`src/rtl/ram_test_pkg.sv`:
```
// Shared types, constants and pattern helpers for the PSRAM traffic generator/checker.
package ram_test_pkg;

  localparam int unsigned LFSR_W = 16;
  localparam int unsigned PAT_W  = 16;

  typedef enum logic [2:0] {
    ST_IDLE  = 3'd0,
    ST_SYNC  = 3'd1,
    ST_WRITE = 3'd2,
    ST_READ  = 3'd3,
    ST_DONE  = 3'd4
  } state_e;

  typedef enum logic [1:0] {
    PAT_ADDR  = 2'd0,
    PAT_NADDR = 2'd1,
    PAT_LFSR  = 2'd2,
    PAT_CHK   = 2'd3
  } pattern_e;

  localparam logic [PAT_W-1:0] CHK_ODD  = 16'hAAAA;
  localparam logic [PAT_W-1:0] CHK_EVEN = 16'h5555;

  // Fibonacci step for x^16+x^14+x^13+x^11+1, shifting toward bit 0.
  function automatic logic [LFSR_W-1:0] lfsr_step(input logic [LFSR_W-1:0] q);
    return {q[0] ^ q[2] ^ q[3] ^ q[5], q[LFSR_W-1:1]};
  endfunction

  // Data word expected at an address for the selected pattern.
  function automatic logic [PAT_W-1:0] pat_word(input pattern_e         p,
                                                input logic [PAT_W-1:0]  a,
                                                input logic [LFSR_W-1:0] lfsr);
    logic [PAT_W-1:0] w;
    case (p)
      PAT_ADDR:  w = a;
      PAT_NADDR: w = ~a;
      PAT_LFSR:  w = lfsr;
      default:   w = a[0] ? CHK_ODD : CHK_EVEN;
    endcase
    return w;
  endfunction

endpackage

```
`src/rtl/lfsr16.sv`:
```
// 16-bit pattern LFSR with synchronous reload and per-transaction advance.
module lfsr16
  import ram_test_pkg::*;
#(
  parameter logic [LFSR_W-1:0] RST_VAL = 16'hACE1
) (
  input  logic              clk,
  input  logic              sys_rst_n,
  input  logic              load,
  input  logic [LFSR_W-1:0] seed,
  input  logic              adv,
  output logic [LFSR_W-1:0] q
);

  logic [LFSR_W-1:0] q_q;

  always_ff @(posedge clk or negedge sys_rst_n) begin
    if (!sys_rst_n) begin
      q_q <= RST_VAL;
    end else if (load) begin
      q_q <= seed;
    end else if (adv) begin
      q_q <= lfsr_step(q_q);
    end
  end

  assign q = q_q;

endmodule

```
`src/rtl/ram_test_seq.sv`:
```
// PSRAM write-then-verify sequencer: one write pass and one compare pass over
// [START_ADDR, END_ADDR]; request lines only move on rdy so the controller sees stable values.
module ram_test_seq
  import ram_test_pkg::*;
#(
  parameter int unsigned       ADDR_W     = 23,
  parameter int unsigned       DATA_W     = 16,
  parameter logic [ADDR_W-1:0] START_ADDR = '0,
  parameter logic [ADDR_W-1:0] END_ADDR   = {ADDR_W{1'b1}},
  parameter logic [15:0]       LFSR_SEED  = 16'hACE1,
  parameter int unsigned       TIMEOUT    = 1023
) (
  input  logic              clk,
  input  logic              sys_rst_n,
  input  logic              start,
  input  logic [1:0]        pattern,
  output logic              mem_we,
  output logic [31:0]       mem_addr,
  output logic [DATA_W-1:0] mem_wdata,
  input  logic [DATA_W-1:0] mem_rdata,
  input  logic              rdy,
  output logic              busy,
  output logic              done,
  output logic              pass,
  output logic              timeout,
  output logic [15:0]       err_cnt,
  output logic [ADDR_W-1:0] first_err_addr,
  output logic [DATA_W-1:0] first_err_data
);

  localparam int unsigned WD_W  = $clog2(TIMEOUT + 1);
  localparam int unsigned ERR_W = 16;

  state_e              state_q;
  pattern_e            pat_q;
  logic                we_q;
  logic [ADDR_W-1:0]   addr_q;
  logic [DATA_W-1:0]   wdata_q;
  logic                busy_q;
  logic                done_q;
  logic                pass_q;
  logic                timeout_q;
  logic [ERR_W-1:0]    err_q;
  logic [ADDR_W-1:0]   ferr_addr_q;
  logic [DATA_W-1:0]   ferr_data_q;
  logic [WD_W-1:0]     wd_q;

  logic [LFSR_W-1:0]   lfsr_q;
  logic [LFSR_W-1:0]   lfsr_d;
  logic [ADDR_W-1:0]   addr_d;
  logic [ERR_W-1:0]    err_d;
  logic [DATA_W-1:0]   first_word;
  logic [DATA_W-1:0]   next_word;
  logic [DATA_W-1:0]   exp_word;
  logic                mismatch;
  logic                running;
  logic                start_ok;
  logic                at_end;
  logic                wd_expired;
  logic                lfsr_load;
  logic                lfsr_adv;

  lfsr16 #(
    .RST_VAL (LFSR_SEED)
  ) u_lfsr (
    .clk       (clk),
    .sys_rst_n (sys_rst_n),
    .load      (lfsr_load),
    .seed      (LFSR_SEED),
    .adv       (lfsr_adv),
    .q         (lfsr_q)
  );

  // Next-value helpers and LFSR control derived from the current state.
  always_comb begin
    running    = (state_q == ST_SYNC) || (state_q == ST_WRITE) || (state_q == ST_READ);
    start_ok   = start && ((state_q == ST_IDLE) || (state_q == ST_DONE));
    at_end     = (addr_q == END_ADDR);
    addr_d     = addr_q + ADDR_W'(1);
    lfsr_d     = lfsr_step(lfsr_q);
    err_d      = (err_q == {ERR_W{1'b1}}) ? err_q : err_q + ERR_W'(1);
    first_word = DATA_W'(pat_word(pat_q, PAT_W'(START_ADDR), lfsr_q));
    next_word  = DATA_W'(pat_word(pat_q, PAT_W'(addr_d), lfsr_d));
    exp_word   = DATA_W'(pat_word(pat_q, PAT_W'(addr_q), lfsr_q));
    mismatch   = (mem_rdata != exp_word);
    wd_expired = running && !rdy && (wd_q == WD_W'(TIMEOUT - 1));
    lfsr_load  = 1'b0;
    lfsr_adv   = 1'b0;
    if (start_ok) begin
      lfsr_load = 1'b1;
    end else if (rdy && !wd_expired) begin
      if (state_q == ST_WRITE) begin
        lfsr_load = at_end;
        lfsr_adv  = !at_end;
      end else if (state_q == ST_READ) begin
        lfsr_adv  = !at_end;
      end
    end
  end

  // Sequencer state, request lines, watchdog and result registers.
  always_ff @(posedge clk or negedge sys_rst_n) begin
    if (!sys_rst_n) begin
      state_q     <= ST_IDLE;
      pat_q       <= PAT_ADDR;
      we_q        <= 1'b0;
      addr_q      <= START_ADDR;
      wdata_q     <= '0;
      busy_q      <= 1'b0;
      done_q      <= 1'b0;
      pass_q      <= 1'b0;
      timeout_q   <= 1'b0;
      err_q       <= '0;
      ferr_addr_q <= '0;
      ferr_data_q <= '0;
      wd_q        <= '0;
    end else begin
      if (rdy || start_ok) begin
        wd_q <= '0;
      end else if (running) begin
        wd_q <= wd_q + WD_W'(1);
      end

      if (start_ok) begin
        state_q     <= ST_SYNC;
        pat_q       <= pattern_e'(pattern);
        busy_q      <= 1'b1;
        done_q      <= 1'b0;
        pass_q      <= 1'b0;
        timeout_q   <= 1'b0;
        err_q       <= '0;
        ferr_addr_q <= '0;
        ferr_data_q <= '0;
      end else if (wd_expired) begin
        state_q   <= ST_DONE;
        timeout_q <= 1'b1;
        we_q      <= 1'b0;
        busy_q    <= 1'b0;
        done_q    <= 1'b1;
        pass_q    <= 1'b0;
      end else if (running && rdy) begin
        case (state_q)
          ST_SYNC: begin
            we_q    <= 1'b1;
            addr_q  <= START_ADDR;
            wdata_q <= first_word;
            state_q <= ST_WRITE;
          end
          ST_WRITE: begin
            if (at_end) begin
              we_q    <= 1'b0;
              addr_q  <= START_ADDR;
              state_q <= ST_READ;
            end else begin
              addr_q  <= addr_d;
              wdata_q <= next_word;
            end
          end
          ST_READ: begin
            if (mismatch) begin
              err_q <= err_d;
              if (err_q == '0) begin
                ferr_addr_q <= addr_q;
                ferr_data_q <= mem_rdata;
              end
            end
            if (at_end) begin
              state_q <= ST_DONE;
              busy_q  <= 1'b0;
              done_q  <= 1'b1;
              pass_q  <= (err_q == '0) && !mismatch;
            end else begin
              addr_q <= addr_d;
            end
          end
          default: ;
        endcase
      end
    end
  end

  assign mem_we         = we_q;
  assign mem_addr       = 32'(addr_q);
  assign mem_wdata      = wdata_q;
  assign busy           = busy_q;
  assign done           = done_q;
  assign pass           = pass_q;
  assign timeout        = timeout_q;
  assign err_cnt        = err_q;
  assign first_err_addr = ferr_addr_q;
  assign first_err_data = ferr_data_q;

endmodule

```
`config.mk`:
```
export PLATFORM = ihp-sg13g2
export DESIGN_NAME = ram_test_seq
export DESIGN_NICKNAME = d
export VERILOG_FILES = /design/src/rtl/ram_test_pkg.sv /design/src/rtl/lfsr16.sv /design/src/rtl/ram_test_seq.sv
export SDC_FILE = /design/constraint.sdc
export NUM_CORES = 1
export LEC_CHECK = 0
export ABC_AREA = 1
export BUFFER_PORTS_ARGS = -buffer_cell sg13g2_buf_2
export CELL_PAD_IN_SITES_DETAIL_PLACEMENT = 1
export CELL_PAD_IN_SITES_GLOBAL_PLACEMENT = 2
export CORE_ASPECT_RATIO = 0.75
export CORE_MARGIN = 20
export CORE_UTILIZATION = 36
export DETAILED_ROUTE_END_ITERATION = 7
export PLACE_DENSITY_LB_ADDON = 0.3
export SKIP_LAST_GASP = 1
export SLEW_MARGIN = 25
export SYNTH_ARGS = -nofsm -noshare
export SYNTH_HDL_FRONTEND = slang
export SYNTH_HIERARCHICAL = 1
export SYNTH_SLANG_ARGS = --single-unit
export TNS_END_PERCENT = 30
```
`constraint.sdc`:
```
create_clock -name clk -period 2.9 [get_ports clk]
set_clock_uncertainty 0.2 [all_clocks]
set_input_delay 0.145 -clock clk [delete_from_list [all_inputs] [get_ports clk]]
set_output_delay 0.145 -clock clk [all_outputs]
set_load 0.1 [all_outputs]
```
==> results of run 1 <==
## through the flow
| stage | instance area [µm²] | hold WS [ns] | utilization |
|---|---|---|---|
| 2_1_floorplan | 13600 | 0.0420 | - |
| 3_3_place_gp | 14800 | 0.0812 | 0.409 |
| 3_5_place_dp | 14800 | 0.0812 | 0.409 |
| 4_1_cts | 16700 | 0.0766 | 0.460 |
| 5_1_grt | 16700 | 0.0838 | 0.461 |
| 6_report | 16700 | 0.0859 | 0.461 |
## metal layers
metal   GRT usage  vias to the layer above  part of all wire
Metal1          -                     3775                 -
Metal2      0.190                     3353              0.49
Metal3      0.162                       40              0.51
Metal4          0                        0            0.0047
Metal5          0                        -                 0
## worst reg2reg max path: stages (launching register included)
cell and delay, ns:
dfrbpq_1 0.26, inv_1 0.09, nand2_1 0.09, inv_1 0.06, buf_2 0.12, buf_2 0.11
nand2_1 0.06, nand2_1 0.12, nor2_1 0.15, nand2_1 0.08, o21ai_1 0.05, nor2_1 0.05
nand2_1 0.05, nor2_1 0.04, nand3_1 0.04, buf_4 0.11, nand3_1 0.20, nand2_1 0.23
buf_1 0.21, nand2_1 0.08, o21ai_1 0.04
## how the worst max path moves through the flow
stage / end / slack [ns] / startpoint / depth (start not counted)
2_1_floorplan: u_lfsr/q[0]$_DFFE_PN1P_ / 0.24 / addr_q[3]$_DFFE_PN0P_ / 13
3_3_place_gp: first_err_addr[2]$_DFFE_PN0P_ / 0.17 / pat_q[0]$_DFFE_PN0P_ / 16
3_5_place_dp: first_err_addr[2]$_DFFE_PN0P_ / 0.14 / pat_q[0]$_DFFE_PN0P_ / 15
4_1_cts: first_err_addr[19]$_DFFE_PN0P_ / 0.08 / pat_q[0]$_DFFE_PN0P_ / 15
5_1_grt: err_cnt[10]$_DFFE_PN0P_ / 0.06 / pat_q[0]$_DFFE_PN0P_ / 20
6_report: err_cnt[8]$_DFFE_PN0P_ / 0.31 / pat_q[0]$_DFFE_PN0P_ / 20
## layout make-up
class,count,area (µm²),area share
Clock buffer,49,1500,0.0900
Clock inverter,2,10.9,0.000651
Inverter,117,644,0.0385
Multi-Input combinational cell,682,5910,0.354
Sequential cell,130,6370,0.381
Tie cell,25,181,0.0109
Timing Repair Buffer,230,2100,0.125
## state kept, by name, indices dropped and copies added, names as in the netlist
| name | cells |
|---|---|
| busy | 1 |
| timeout | 1 |
| wd_q | 10 |
| first_err_data | 16 |
| u_lfsr/q | 16 |
| done | 1 |
| pass | 1 |
| mem_we | 1 |
| pat_q | 2 |
| first_err_addr | 23 |
| addr_q | 23 |
| state_q | 3 |
| mem_wdata | 16 |
| err_cnt | 16 |
## kinds of logic (layout without fill, tap and decap cells)
logic type                after synthesis  after routing  synth area share
AOI/OAI and AO/OA                     194            194             0.137
xor gates and xnor gates               26             26            0.0280
buffers and inverters                 172            398            0.0880
DFF                                   130            130             0.472
other                                   2             25           0.00108
and+or+nand+nor                       462            462             0.274
## cells in the final DEF, fill, tap and decap left out, drive strengths merged
cell	synthesis	layout
nand3	75	75
nor4	6	6
and2	9	9
nand2b	12	12
a21o	12	12
xnor2	16	16
dfrbpq	130	130
tielo	1	17
nor3	29	29
or4	1	1
a21oi	50	50
nor2b	3	3
tiehi	1	8
inv	117	119
a22oi	12	12
o21ai	117	117
nand4	9	9
xor2	10	10
nor2	87	87
nand2	231	231
buf	55	258
a221oi	3	3
dlygate4sd3	0	21
## power by group through the flow
stage          Sequential [µW]  Combinational [µW]  Clock (µW)
4_1_cts                   3280                3200        2340
3_5_place_dp              3290                3170           0
2_1_floorplan             4190                1440           0
6_report                  3270                3200        2310
3_3_place_gp              3290                3150           0
5_1_grt                   3310                3470        2430
## repair_timing
item	4_1_cts	5_1_grt
endpoints found under the setup margin	0	37
setup buffers	0	2
hold buffers	21	0
endpoints found under the hold margin	35	0
==> flow_results.org, run 1 <==
** Timing
- Unrepaired setup endpoints after global routing :: no
- Setup violations remaining at the end of the flow were counted as 0.
- Post-route clock period utilization :: 0.892
- Setup TNS :: 0 ns
- For the pin with the worst max-slew slack, the measured transition is around 0.39 ns.
- The number of max-slew violations in the final report is 0.
- The worst pin sits at a relative slew slack of 0.845.
- Timing would allow up to roughly 0.39 GHz.
- The max-fanout violation count was 1.
- The final hold violation count was 0.
- Final worst path period need :: approximately 2.6 ns
- The worst path meets setup with roughly 0.31 ns of slack.

** Global routing
- Antenna violations before repair :: 0
- The first global-routing pass estimated ~55000 µm of wire.
- Number of global-route vias before repair :: roughly 7900
- Maximum number of pins on one net before global-route repair :: 17
- All-Layer GR Usage :: 0.0875
- Total congestion overflow :: 0

** Cells and area
- Once layout is complete, the cells apart from fillers number roughly 1200.
- 0 antenna diodes ended up in the layout.
- The final layout contains approximately 1300 nets.
- Filler Cell Count :: 2598
- In the final layout, the share of cells above drive strength 1 is 0.150.
- Area grow syn2layout :: 24.0%

** Setup path
- The worst setup path is captured at a flop.
- For flop-to-flop paths, the worst setup slack is roughly 0.31 ns.
- Data on the critical path arrives at its endpoint at approximately 2.6 ns.
- The setup path with the least slack is of type flop to flop.
- On the worst path, the slowest cell contributes a delay of 0.26 ns.
- The worst register-to-register path ends at err_cnt[8]$_DFFE_PN0P_.
- Grouping stages by cell kind, the critical path spends the most delay in simple AND/OR/NAND/NOR gates.
- The slowest stage of the critical path is the dfrbpq_1 cell.
- Cell with the most instances on the worst path :: nand2_1
- Of all nets on the critical path, the largest fanout is 8.
- STA classifies the critical path startpoint as a flop.
- The critical path contains buffers and inverters numbering 6 combined.
- Critical R2R Launch :: pat_q[0]$_DFFE_PN0P_
- Series of cell instances along the critical path :: inv_1 -> nand2_1 -> inv_1 -> buf_2 -> buf_2 -> nand2_1 -> nand2_1 -> nor2_1 -> nand2_1 -> o21ai_1 -> nor2_1 -> nand2_1 -> nor2_1 -> nand3_1 -> buf_4 -> nand3_1 -> nand2_1 -> buf_1 -> nand2_1 -> o21ai_1
- The worst register-to-register path has a depth of 20.
- Critical Path RT :: slightly below 3 ns

** Logic synthesis
- Yosys Warn Count :: 4
- Leading cell types by total area after synthesis :: dfrbpq_1 47%, nand2_1 12%, o21ai_1 7.9%
- The synthesized netlist contains 31 unique library cells.
- Among all cell types in the netlist, the one instantiated most often is nand2_1.
- The synthesized design contains 130 register bits.
- In the synthesized netlist, the number of instances is 986.
- The cell area that synthesis handed to floorplanning was ~13000 µm².
- Share of the synthesized area in the top cell type :: 0.472
- Per-instance average area after synthesis :: around 14 µm²
- The synthesized design spends more area on one cell type than any other, namely dfrbpq_1.
- Post-synth top cells :: 226 x nand2_1, 130 x dfrbpq_1, 117 x o21ai_1
- Seq/Total Area, Yosys :: 0.472
- In the synthesized netlist the dominant register cell turns out to be dfrbpq_1.

** Floorplanning
- Well Taps :: 0
- Number of top-level pins :: 130
- The die is 208 µm tall.
- The core region is around 36000 µm².
- Effective utilization at floorplan :: 0.372
- The floorplan step defined a die boundary enclosing 54700 µm².
- From left edge to right edge, the die measures between 200 and 300 µm.
- Row count :: 43

** Hold path
- Worst hold path cell count :: 2
- Hold path startpoint :: mem_we$_DFFE_PN0P_
- Endpoint of the worst hold path :: mem_we$_DFFE_PN0P_
- The tightest min-delay check is of the flop to flop type.

** Clock tree
- Gates resized during post-CTS repair numbered 0.
- In this run the deepest clock path goes through 3 buffers.
- In this run the number of H-tree levels came out at 5.
- In this run the clock root is driven by a buf_8.
- Clock slew at the register clock pins of the worst setup and hold paths :: 0.02 ns
- TritonCTS built the clock tree.
- Num Clock Sinks :: 130
- In this run, CTS created clock tree buffers numbering between 40 and 50.
- Clock latency on the worst-skew pair :: between 0.3 and 0.4 ns

** Route
- The detailed router placed about 7200 vias in this run.
- The detailed router finished its first iteration with between 200 and 250 violations.
- Wirelength, routed :: ~36000 µm
- Metal3 wire length :: between 15000 and 20000 µm
- Count of nets left with antenna violations after detail routing :: 0
- Residual DRC :: 0
- Metal4 wirelength from detailed routing :: 172 µm
- Metal2 Routed Length :: 17700 µm
- After detailed routing, the average wire length per cell comes to approximately 30 µm.
- After detailed routing, the number of vias per cell comes to a little under 6.
- The first TritonRoute pass finished after 4 iterations.

** Place
- Placement-stage worst setup slack :: 0.138 ns
- Number of buffers added on ports :: 120
- Routability-driven placement finished with a final weighted congestion of ~0.50.
- Counting tap cells, the placed design contains a total of 1161 instances.
- HPWL after detailed placement :: between 20000 and 30000 µm

** Power
- Pwr dens :: approximately 530 nW/µm²
- P_leak :: 1.20 µW
- Cell internal power was estimated by the tool at approximately 5500 µW.
- Power spent charging and discharging nets :: about 3300 µW
- The share of total power dissipated in sequential elements is 0.373.
- Pwr Total :: around 9000 µW
- Of the total power, the share spent switching nets is 0.375.
- Clock share of power :: 0.263
- Of the total power, combinational logic draws 0.364.
- Peak supply drop :: 0.00588 V

** Flow run
- The tool flagged a number of max-cap violations equal to 0.

** Run status
- The final reports fail on fanout limit.
- The run finished, with violations left.
Power figures use the tool's default switching activity.
==> inputs of run 2 (changes only) <==
Settings changed: ABC_AREA 1 to default, CELL_PAD_IN_SITES_DETAIL_PLACEMENT 1 to default, CELL_PAD_IN_SITES_GLOBAL_PLACEMENT 2 to default, CORE_UTILIZATION 36 to 50.
==> flow_results.org, run 2 <==
** Setup path
- Buffer and inverter count on the worst path :: 5 (was 6)
- The kind of launch point of the worst setup path is a flop (unchanged).
- Reg-to-Reg End :: err_cnt[9]$_DFFE_PN0P_ (was err_cnt[8]$_DFFE_PN0P_)
- Series of cell instances along the critical path: buf_1 -> nor2b_1 -> buf_1 -> o21ai_1 -> nand4_1 -> and4_1 -> and4_1 -> buf_1 -> buf_1 -> buf_1 -> or3_1 -> a21oi_1 (was inv_1 -> nand2_1 -> inv_1 -> buf_2 -> buf_2 -> nand2_1 -> nand2_1 -> nor2_1 -> nand2_1 -> o21ai_1 -> nor2_1 -> nand2_1 -> nor2_1 -> nand3_1 -> buf_4 -> nand3_1 -> nand2_1 -> buf_1 -> nand2_1 -> o21ai_1).
- The peak fanout along the critical path was 8 (unchanged).
- The data required time of the worst path is 2.94 ns (about the same).
- The kind of critical path is flop to flop (unchanged).
- The longest individual stage delay on the worst path was 0.27 ns (was 0.26 ns).
- The most prevalent standard cell on the critical path is buf_1 (was nand2_1).
- CP max-delay cell :: and4_1 (was dfrbpq_1)
- R2R setup slack :: 0.37 ns (was 0.31 ns)
- Capturing element type of the critical path :: flop (unchanged)
- Critical R2R Launch :: pat_q[1]$_DFFE_PN0P_ (was pat_q[0]$_DFFE_PN0P_)
- The gate family responsible for the most delay along the worst path is buffers and inverters (was simple AND/OR/NAND/NOR gates).
- The arrival time at the worst endpoint is 2.57 ns (was 2.63 ns).
- Worst Reg-to-Reg Cells :: 12 (was 20)

** Global routing
- Number of global-route vias before repair :: 7687 (was 7866)
- Total congestion overflow :: 0 (unchanged)
- The total global routing track utilization was 0.0976 (was 0.0875).
- The global-route wire length before repair was 52500 µm (was 54800 µm).
- Antenna violations before repair :: 0 (unchanged)
- Maximum number of pins on one net before global-route repair :: 17 (unchanged)

** Logic synthesis
- Share of the synthesized area in the top cell type :: 0.418 (was 0.472)
- XOR/XNOR share of the synthesized area :: 0.0267 (was 0.0280)
- The commonest register cell after synthesis is dfrbpq_1 (unchanged).
- Count of mapped cells out of synthesis :: 968 (was 986)
- Leading cell types by total area after synthesis :: dfrbpq_1 42%, mux2_1 11%, o21ai_1 6.7% (was dfrbpq_1 47%, nand2_1 12%, o21ai_1 7.9%)
- Most used standard cell by instance count after synthesis :: dfrbpq_1 (was nand2_1)
- The library cell with the largest summed area after synthesis was dfrbpq_1 (unchanged).
- Compound-gate portion of the synthesized area :: 0.131 (was 0.137)
- The mean area per synthesized cell was 15.7 µm² (was 13.7 µm²).
- The flip-flop and latch count after synthesis is 130 (unchanged).
- Yosys Warn Count :: 4 (unchanged)
- Seq/Total Area, Yosys :: 0.418 (was 0.472)
- The post-synthesis cell area came to 15200 µm² (was 13500 µm²).
- The post-synthesis simple-gate area fraction was 0.229 (was 0.274).
- Post-synth top cells: 130 x dfrbpq_1, 112 x o21ai_1, 92 x mux2_1 (was 226 x nand2_1, 130 x dfrbpq_1, 117 x o21ai_1).
- Number of distinct library cell variants in the gate-level netlist after synthesis :: 38 (was 31)
- Dominant combinational cell family by area after synthesis :: simple AND/OR/NAND/NOR gates (unchanged)
- Mux contribution to synthesized area :: 0.113 (was 0)

** Power
- The post-layout total power was 8860 µW (was 8780 µW).
- Pwr dens :: 487 nW/µm² (was 525 nW/µm²)
- The cell leakage power was 0.841 µW (was 1.20 µW).
- The maximum vdd ir drop came to 0.00825 V (was 0.00588 V).

** Hold path
- Hold path startpoint :: mem_wdata[13]$_DFFE_PN0P_ (was mem_we$_DFFE_PN0P_)
- The destination of the worst hold path was mem_wdata[13]$_DFFE_PN0P_ (was mem_we$_DFFE_PN0P_).
- The worst hold path depth came to 2 (unchanged).
- The worst hold-check path type is flop to flop (unchanged).

** Route
- The via-per-instance ratio was 6.22 (was 5.80).
- Metal3 wire length :: 16300 µm (was 18600 µm)
- The Metal2 routed wirelength after detailed routing is 17100 µm (was 17700 µm).
- Residual DRC :: 0 (unchanged)
- The number of optimization iterations in the first detailed-route pass is 4 (unchanged).
- Wirelength, routed :: 34200 µm (was 36400 µm)
- Count of nets left with antenna violations after detail routing :: 0 (unchanged)
- The detailed-route via count was 7479 (was 7168).
- Uppermost metal layer occupied by signal nets :: Metal5 (was Metal4)
- The total Metal4 wirelength after detailed routing was 763 µm (was 172 µm).
- The average wire length per cell after detail routing was 28.5 µm (was 29.5 µm).
- The number of DRC markers in iteration 0 came to 359 (was 243).

** Floorplanning
- The standard cell core area was 29600 µm² (was 36300 µm²).
- Number of top-level pins :: 130 (unchanged)
- The die span in y was 191 µm (was 208 µm).
- Effective utilization at floorplan :: 0.514 (was 0.372)
- Die extent in x :: 242 µm (was 263 µm)
- Row count :: 39 (was 43)
- Well Taps :: 0 (unchanged)
- Area of the die :: 46200 µm² (was 54700 µm²)

** Timing
- The pin slew with the least headroom to its limit is 0.470 ns (was 0.390 ns).
- Relative slew margins :: 0.812 (was 0.845)
- The setup violation total in the final timing report was 0 (unchanged).
- Number of hold violations in the final report :: 0 (unchanged)
- Post-route clock period utilization :: 0.874 (was 0.892)
- Unrepaired setup endpoints after global routing: no (unchanged).
- Final worst path period need :: 2.53 ns (was 2.59 ns)
- Number of max-fanout violations in the final report :: 1 (unchanged)
- The number of max-slew violations in the final report came to 0 (unchanged).
- Setup TNS :: 0 ns (unchanged)
- Maximum clock frequency :: 0.395 GHz (was 0.387 GHz)

** Cells and area
- Sequential cell area :: 6370 µm² (unchanged)
- Net total in the final layout :: 1225 (was 1257)
- The area overhead of the layout relative to synthesis was 19.4% (was 24.0%).
- The fraction of layout cells with a size suffix above 1 was 0.155 (was 0.150).
- Commonest cells after routing, fill and taps aside :: 130 x dfrbpq_1, 125 x buf_2, 114 x buf_1 (was 226 x nand2_1, 130 x dfrbpq_1, 123 x buf_2)
- The most common cell after layout, fill and taps aside is dfrbpq_1 (was nand2_1).
- The count of antenna diodes in the layout came to 0 (unchanged).
- The filler cell count in the final layout was 1532 (was 2598).
- The multi-input combinational cell area came to 7610 µm² (was 5910 µm²).

** Clock tree
- The number of H-tree levels was 5 (unchanged).
- Max Buffers Root-to-Sink :: 3 (unchanged)
- Clock slew at the register clock pins of the worst setup and hold paths :: 0.03 ns (was 0.02 ns)
- TritonCTS Buffers :: 49 (unchanged)
- The clock root buffer is buf_8 (unchanged).
- Clock tree from TritonCTS :: done (unchanged)
- The clock latency at the later pin of the worst-skew pair was 0.37 ns (about the same).
- The total clock sinks was 130 (unchanged).

** Place
- Final weighted congestion in routability-driven placement :: 0.527 (was 0.505)
- The detailed placement HPWL came to 26100 µm (was 29300 µm).
- The number of buffers added on ports came to 120 (unchanged).

** Run status
- Result of the run: finished, violations left (unchanged).
- Violations in the final reports :: fanout limit (unchanged)

** Flow run
- Max cap viols :: 0 (unchanged)
[run 2: cell count changes in the layout (fill, tap and decap cells not counted), sizes merged, moves of 11 or more]
| cell | previous run | this run |
|---|---|---|
| a21o | 12 | 23 |
| mux2 | 0 | 95 |
| buf | 258 | 289 |
| inv | 119 | 35 |
| nand3 | 75 | 32 |
| and4 | 0 | 14 |
| nor2b | 3 | 28 |
| or3 | 0 | 24 |
| nand2 | 231 | 73 |
| and2 | 9 | 58 |
| nand2b | 12 | 30 |
| nor2 | 87 | 38 |
| a21oi | 50 | 63 |
[run 2: what timing repair did]
item / CTS / global route
hold buffers: 21 / 0
hold endpoints to repair: 43 / 0
resized for setup: 0 / 0
setup buffers: 0 / 0
[run 2: cell type report]
| cell class | instances | area share |
|---|---|---|
| clock buffers | 49 | 0.0827 |
| repair buffers | 261 | 0.128 |
| inverters | 33 | 0.0107 |
| flip-flops and latches | 130 | 0.350 |
| multi-input cells | 703 | 0.418 |
| tie cells | 25 | 0.00997 |
| clock inverters | 2 | 0.000598 |
[run 2: worst max path at each step]
stage	startpoint	end	slack (ns)	cells past startpoint
2_1_floorplan	addr_q[0]$_DFFE_PN0P_	u_lfsr/q[4]$_DFFE_PN0P_	0.67	12
3_3_place_gp	pat_q[1]$_DFFE_PN0P_	err_cnt[13]$_DFFE_PN0P_	0.53	12
3_5_place_dp	pat_q[1]$_DFFE_PN0P_	err_cnt[10]$_DFFE_PN0P_	0.44	12
4_1_cts	pat_q[1]$_DFFE_PN0P_	err_cnt[9]$_DFFE_PN0P_	0.39	12
5_1_grt	pat_q[1]$_DFFE_PN0P_	err_cnt[13]$_DFFE_PN0P_	0.18	12
6_report	pat_q[1]$_DFFE_PN0P_	err_cnt[9]$_DFFE_PN0P_	0.37	12
[run 2: per-stage QoR]
stage | hold slack [ns] | cells | utilization | cell area (µm²) | setup slack, ns
2_1_floorplan | 0.0406 | 991 | - | 15400 | 0.668
3_3_place_gp | 0.0759 | 1131 | 0.551 | 16300 | 0.530
3_5_place_dp | 0.0750 | 1131 | 0.551 | 16300 | 0.441
4_1_cts | 0.0820 | 1203 | 0.614 | 18200 | 0.386
5_1_grt | 0.101 | 1203 | 0.614 | 18200 | 0.182
6_report | 0.0830 | 1203 | 0.614 | 18200 | 0.367
[run 2: logic make-up (layout without fill, tap and decap cells)]
kind of cell,count (synthesis),count (layout)
AOI/OAI and AO/OA,206,206
DFF,130,130
other,2,25
buffers and inverters,133,345
xor gates and xnor gates,28,28
and+or+nand+nor,374,374
muxes,95,95
[run 2: per-layer routing]
layer,track usage,vias up
Metal4,0,6
Metal2,0.226,3445
Metal1,-,3873
Metal3,0.170,155
Metal5,0,-
[run 2: worst register-to-register path, stage delays in order, from the launching register on]
cell and delay (ns):
dfrbpq_1 0.24, buf_1 0.17, nor2b_1 0.22, buf_1 0.20, o21ai_1 0.10, nand4_1 0.06
and4_1 0.20, and4_1 0.27, buf_1 0.20, buf_1 0.17, buf_1 0.19, or3_1 0.13
a21oi_1 0.06
[run 2: report_power, final]
part / switching [µW] / total, µW / internal, µW
Clock: 672 / 2310 / 1630
Sequential: 236 / 3240 / 3000
Combinational: 2170 / 3320 / 1150
Total: 3080 / 8860 / 5790
==> inputs of run 3 (changes only) <==
Settings changed: PLACE_DENSITY_LB_ADDON 0.3 to 0.12.
==> flow_results.org, run 3 (synthesis gave the netlist of run 2 again) <==
** Setup path
- The reg2reg setup slack came to 0.28 ns (was 0.37 ns).
- The launch instance of the worst register-to-register path is pat_q[1]$_DFFE_PN0P_ (unchanged).
- Critical Path RT :: 2.94 ns (about the same)
- Startpoint kind of the worst setup timing path :: flop (unchanged)
- The peak fanout along the critical path was 8 (unchanged).
- Worst EP arrival :: 2.66 ns (was 2.57 ns)
- The kind of critical path was flop to flop (unchanged).
- The length in cells of the worst reg-to-reg path came to 12 (unchanged).
- The endpoint of the worst register-to-register path is err_cnt[13]$_DFFE_PN0P_ (was err_cnt[9]$_DFFE_PN0P_).
- Capturing element type of the critical path :: flop (unchanged)

** Route
- The antenna violation net count after detailed routing was 0 (unchanged).
- The number of DRC markers in iteration 0 was 327 (was 359).
- DR pass1 iterations :: 4 (unchanged)
- Via density :: 6.15 (was 6.22)
- Post-DR wirelength/cell :: 28.0 µm (was 28.5 µm)
- Residual DRC :: 0 (unchanged)
- Metal2 Routed Length :: 16700 µm (was 17100 µm)
- The sum of routed wire length over all layers came to 33600 µm (was 34200 µm).
- Metal4 wirelength from detailed routing :: 581 µm (was 763 µm)
- The detailed-route via count is 7377 (was 7479).
- Metal3 wire length :: 16300 µm (about the same)

** Timing
- Setup TNS :: 0 ns (unchanged)
- The post-route clock period utilization was 0.902 (was 0.874).
- The worst-case headroom to the max-slew limit was 0.804 (was 0.812).
- Fin. max-slew vios :: 0 (unchanged)
- Number of max-fanout violations in the final report :: 1 (unchanged)
- Maximum clock frequency :: 0.382 GHz (was 0.395 GHz)
- Number of hold violations in the final report :: 0 (unchanged)
- Unrepaired setup endpoints after global routing: no (unchanged).
- Final worst path period need :: 2.62 ns (was 2.53 ns)
- Slew at the pin closest to its max-slew limit :: 0.491 ns (was 0.470 ns)
- The worst-case hold slack was 0.0835 ns (was 0.0830 ns).
- The setup violation total in the final timing report is 0 (unchanged).

** Clock tree
- The number of gates resized after cts was 0 (unchanged).
- Clock latency on the worst-skew pair :: 0.38 ns (was 0.37 ns)
- Clock root buffer :: buf_8 (unchanged)
- Clock slew at the register clock pins of the worst setup and hold paths :: 0.03 ns (about the same)
- Hold buffers post-CTS :: 21 (unchanged)
- The total clock sinks was 130 (unchanged).
- Clock H-tree levels :: 5 (unchanged)
- The number of buffers inserted by post-CTS setup repair was 0 (unchanged).
- The maximum count of clock buffers along a single path is 3 (unchanged).
- Clock tree from TritonCTS :: done (unchanged)
- TritonCTS Buffers :: 49 (unchanged)

** Place
- Cell area after placement :: 16300 µm² (about the same)
- The number of buffers added on ports was 120 (unchanged).
- Final weighted congestion in routability-driven placement :: 0.524 (was 0.527)
- HPWL after detailed placement :: 25900 µm (was 26100 µm)

** Hold path
- Endpoint of the worst hold path :: mem_wdata[15]$_DFFE_PN0P_ (was mem_wdata[13]$_DFFE_PN0P_)
- The worst hold-check path type was flop to flop (unchanged).
- The launch instance of the worst min-delay path was mem_wdata[15]$_DFFE_PN0P_ (was mem_wdata[13]$_DFFE_PN0P_).
- The worst hold path depth is 2 (unchanged).

** Power
- The power per standard cell area was 486 nW/µm² (was 487 nW/µm²).
- Pwr Total :: 8830 µW (was 8860 µW)
- The cell leakage power came to 0.832 µW (was 0.841 µW).
- The maximum vdd ir drop came to 0.00713 V (was 0.00825 V).

** Floorplanning
- Die extent in x :: 242 µm (unchanged)
- Number of top-level pins :: 130 (unchanged)
- Effective utilization at floorplan :: 0.514 (unchanged)
- The die outline area was 46200 µm² (unchanged).
- Well Taps :: 0 (unchanged)
- Row count :: 39 (unchanged)
- Y dimension of the die :: 191 µm (unchanged)
- The standard cell core area was 29600 µm² (unchanged).

** Global routing
- The maximum number of pins on one net before global-route repair is 17 (unchanged).
- Number of global-route vias before repair :: 7607 (was 7687)
- The aggregate global routing overflow was 0 (unchanged).
- The initial antenna violation count is 0 (unchanged).
- The global-route wire length before repair was 51800 µm (was 52500 µm).
- The total global routing track utilization is 0.0960 (was 0.0976).

** Cells and area
- Area grow syn2layout :: 19.2% (was 19.4%)
- The fraction of layout cells with a size suffix above 1 was 0.157 (was 0.155).
- The layout net count is 1222 (was 1225).
- Commonest cells after routing, fill and taps aside :: 130 x dfrbpq_1, 127 x buf_2, 112 x o21ai_1 (was 130 x dfrbpq_1, 125 x buf_2, 114 x buf_1)
- Number of antenna cells inserted :: 0 (unchanged)
- Most common cell after layout, fill and taps aside :: dfrbpq_1 (unchanged)
- The final instance area was 18200 µm² (about the same).

** Flow run
- The number of max-cap violations is 0 (unchanged).

** Run status
- Violations in the final reports :: fanout limit (unchanged)
- Result of the run: finished, violations left (unchanged).
-- run 3: changes by cell type in the layout (fill, tap and decap cells not counted) --
cell	change
buf_1	-4
buf_2	+2
buf_8	-1
-- run 3: layer usage --
layer / global-route usage / part of all wire
Metal2: 0.222 / 0.50
Metal3: 0.168 / 0.49
Metal4: 0 / 0.017
Metal5: 0 / 0.00071
-- run 3: layout make-up --
cell class | count | area [µm²]
sequential | 130 | 6370
inverter | 33 | 194
clock buffer | 49 | 1500
clock inverter | 2 | 10.9
tie | 25 | 181
timing repair buffer | 258 | 2290
fill | 1587 | 11500
multi-input combinational | 703 | 7610
-- run 3: how the worst max path moves through the flow --
stage / startpoint / endpoint / slack (ns) / depth (start not counted)
after floorplan: addr_q[0]$_DFFE_PN0P_ / u_lfsr/q[4]$_DFFE_PN0P_ / 0.67 / 12
after global placement: pat_q[1]$_DFFE_PN0P_ / err_cnt[12]$_DFFE_PN0P_ / 0.38 / 12
after CTS: pat_q[1]$_DFFE_PN0P_ / err_cnt[13]$_DFFE_PN0P_ / 0.28 / 12
after global routing: pat_q[1]$_DFFE_PN0P_ / err_cnt[13]$_DFFE_PN0P_ / 0.06 / 12
final: pat_q[1]$_DFFE_PN0P_ / err_cnt[13]$_DFFE_PN0P_ / 0.28 / 12
after detailed placement: pat_q[1]$_DFFE_PN0P_ / err_cnt[12]$_DFFE_PN0P_ / 0.31 / 12
-- run 3: stage by stage --
step / utilization / std cells / setup WS, ns
detailed placement: 0.550 / 1128 / 0.315
global placement: 0.550 / 1128 / 0.381
finish: 0.613 / 1200 / 0.285
CTS: 0.613 / 1200 / 0.278
global route: 0.613 / 1200 / 0.0558
floorplan: - / 991 / 0.668
-- run 3: critical path, cell delays in order (launching register included) --
cell      delay [ns]
dfrbpq_1        0.24
buf_1           0.18
buf_1           0.23
mux2_1          0.22
mux2_1          0.14
nor3_1          0.04
nor4_1          0.17
and4_1          0.33
buf_1           0.20
buf_1           0.18
buf_1           0.18
or3_1           0.12
a21oi_1         0.06
-- run 3: power breakdown --
| part | switching, µW | total (µW) | internal [µW] |
|---|---|---|---|
| registers | 233 | 3230 | 3000 |
| logic | 2150 | 3290 | 1140 |
| clock network | 670 | 2310 | 1630 |
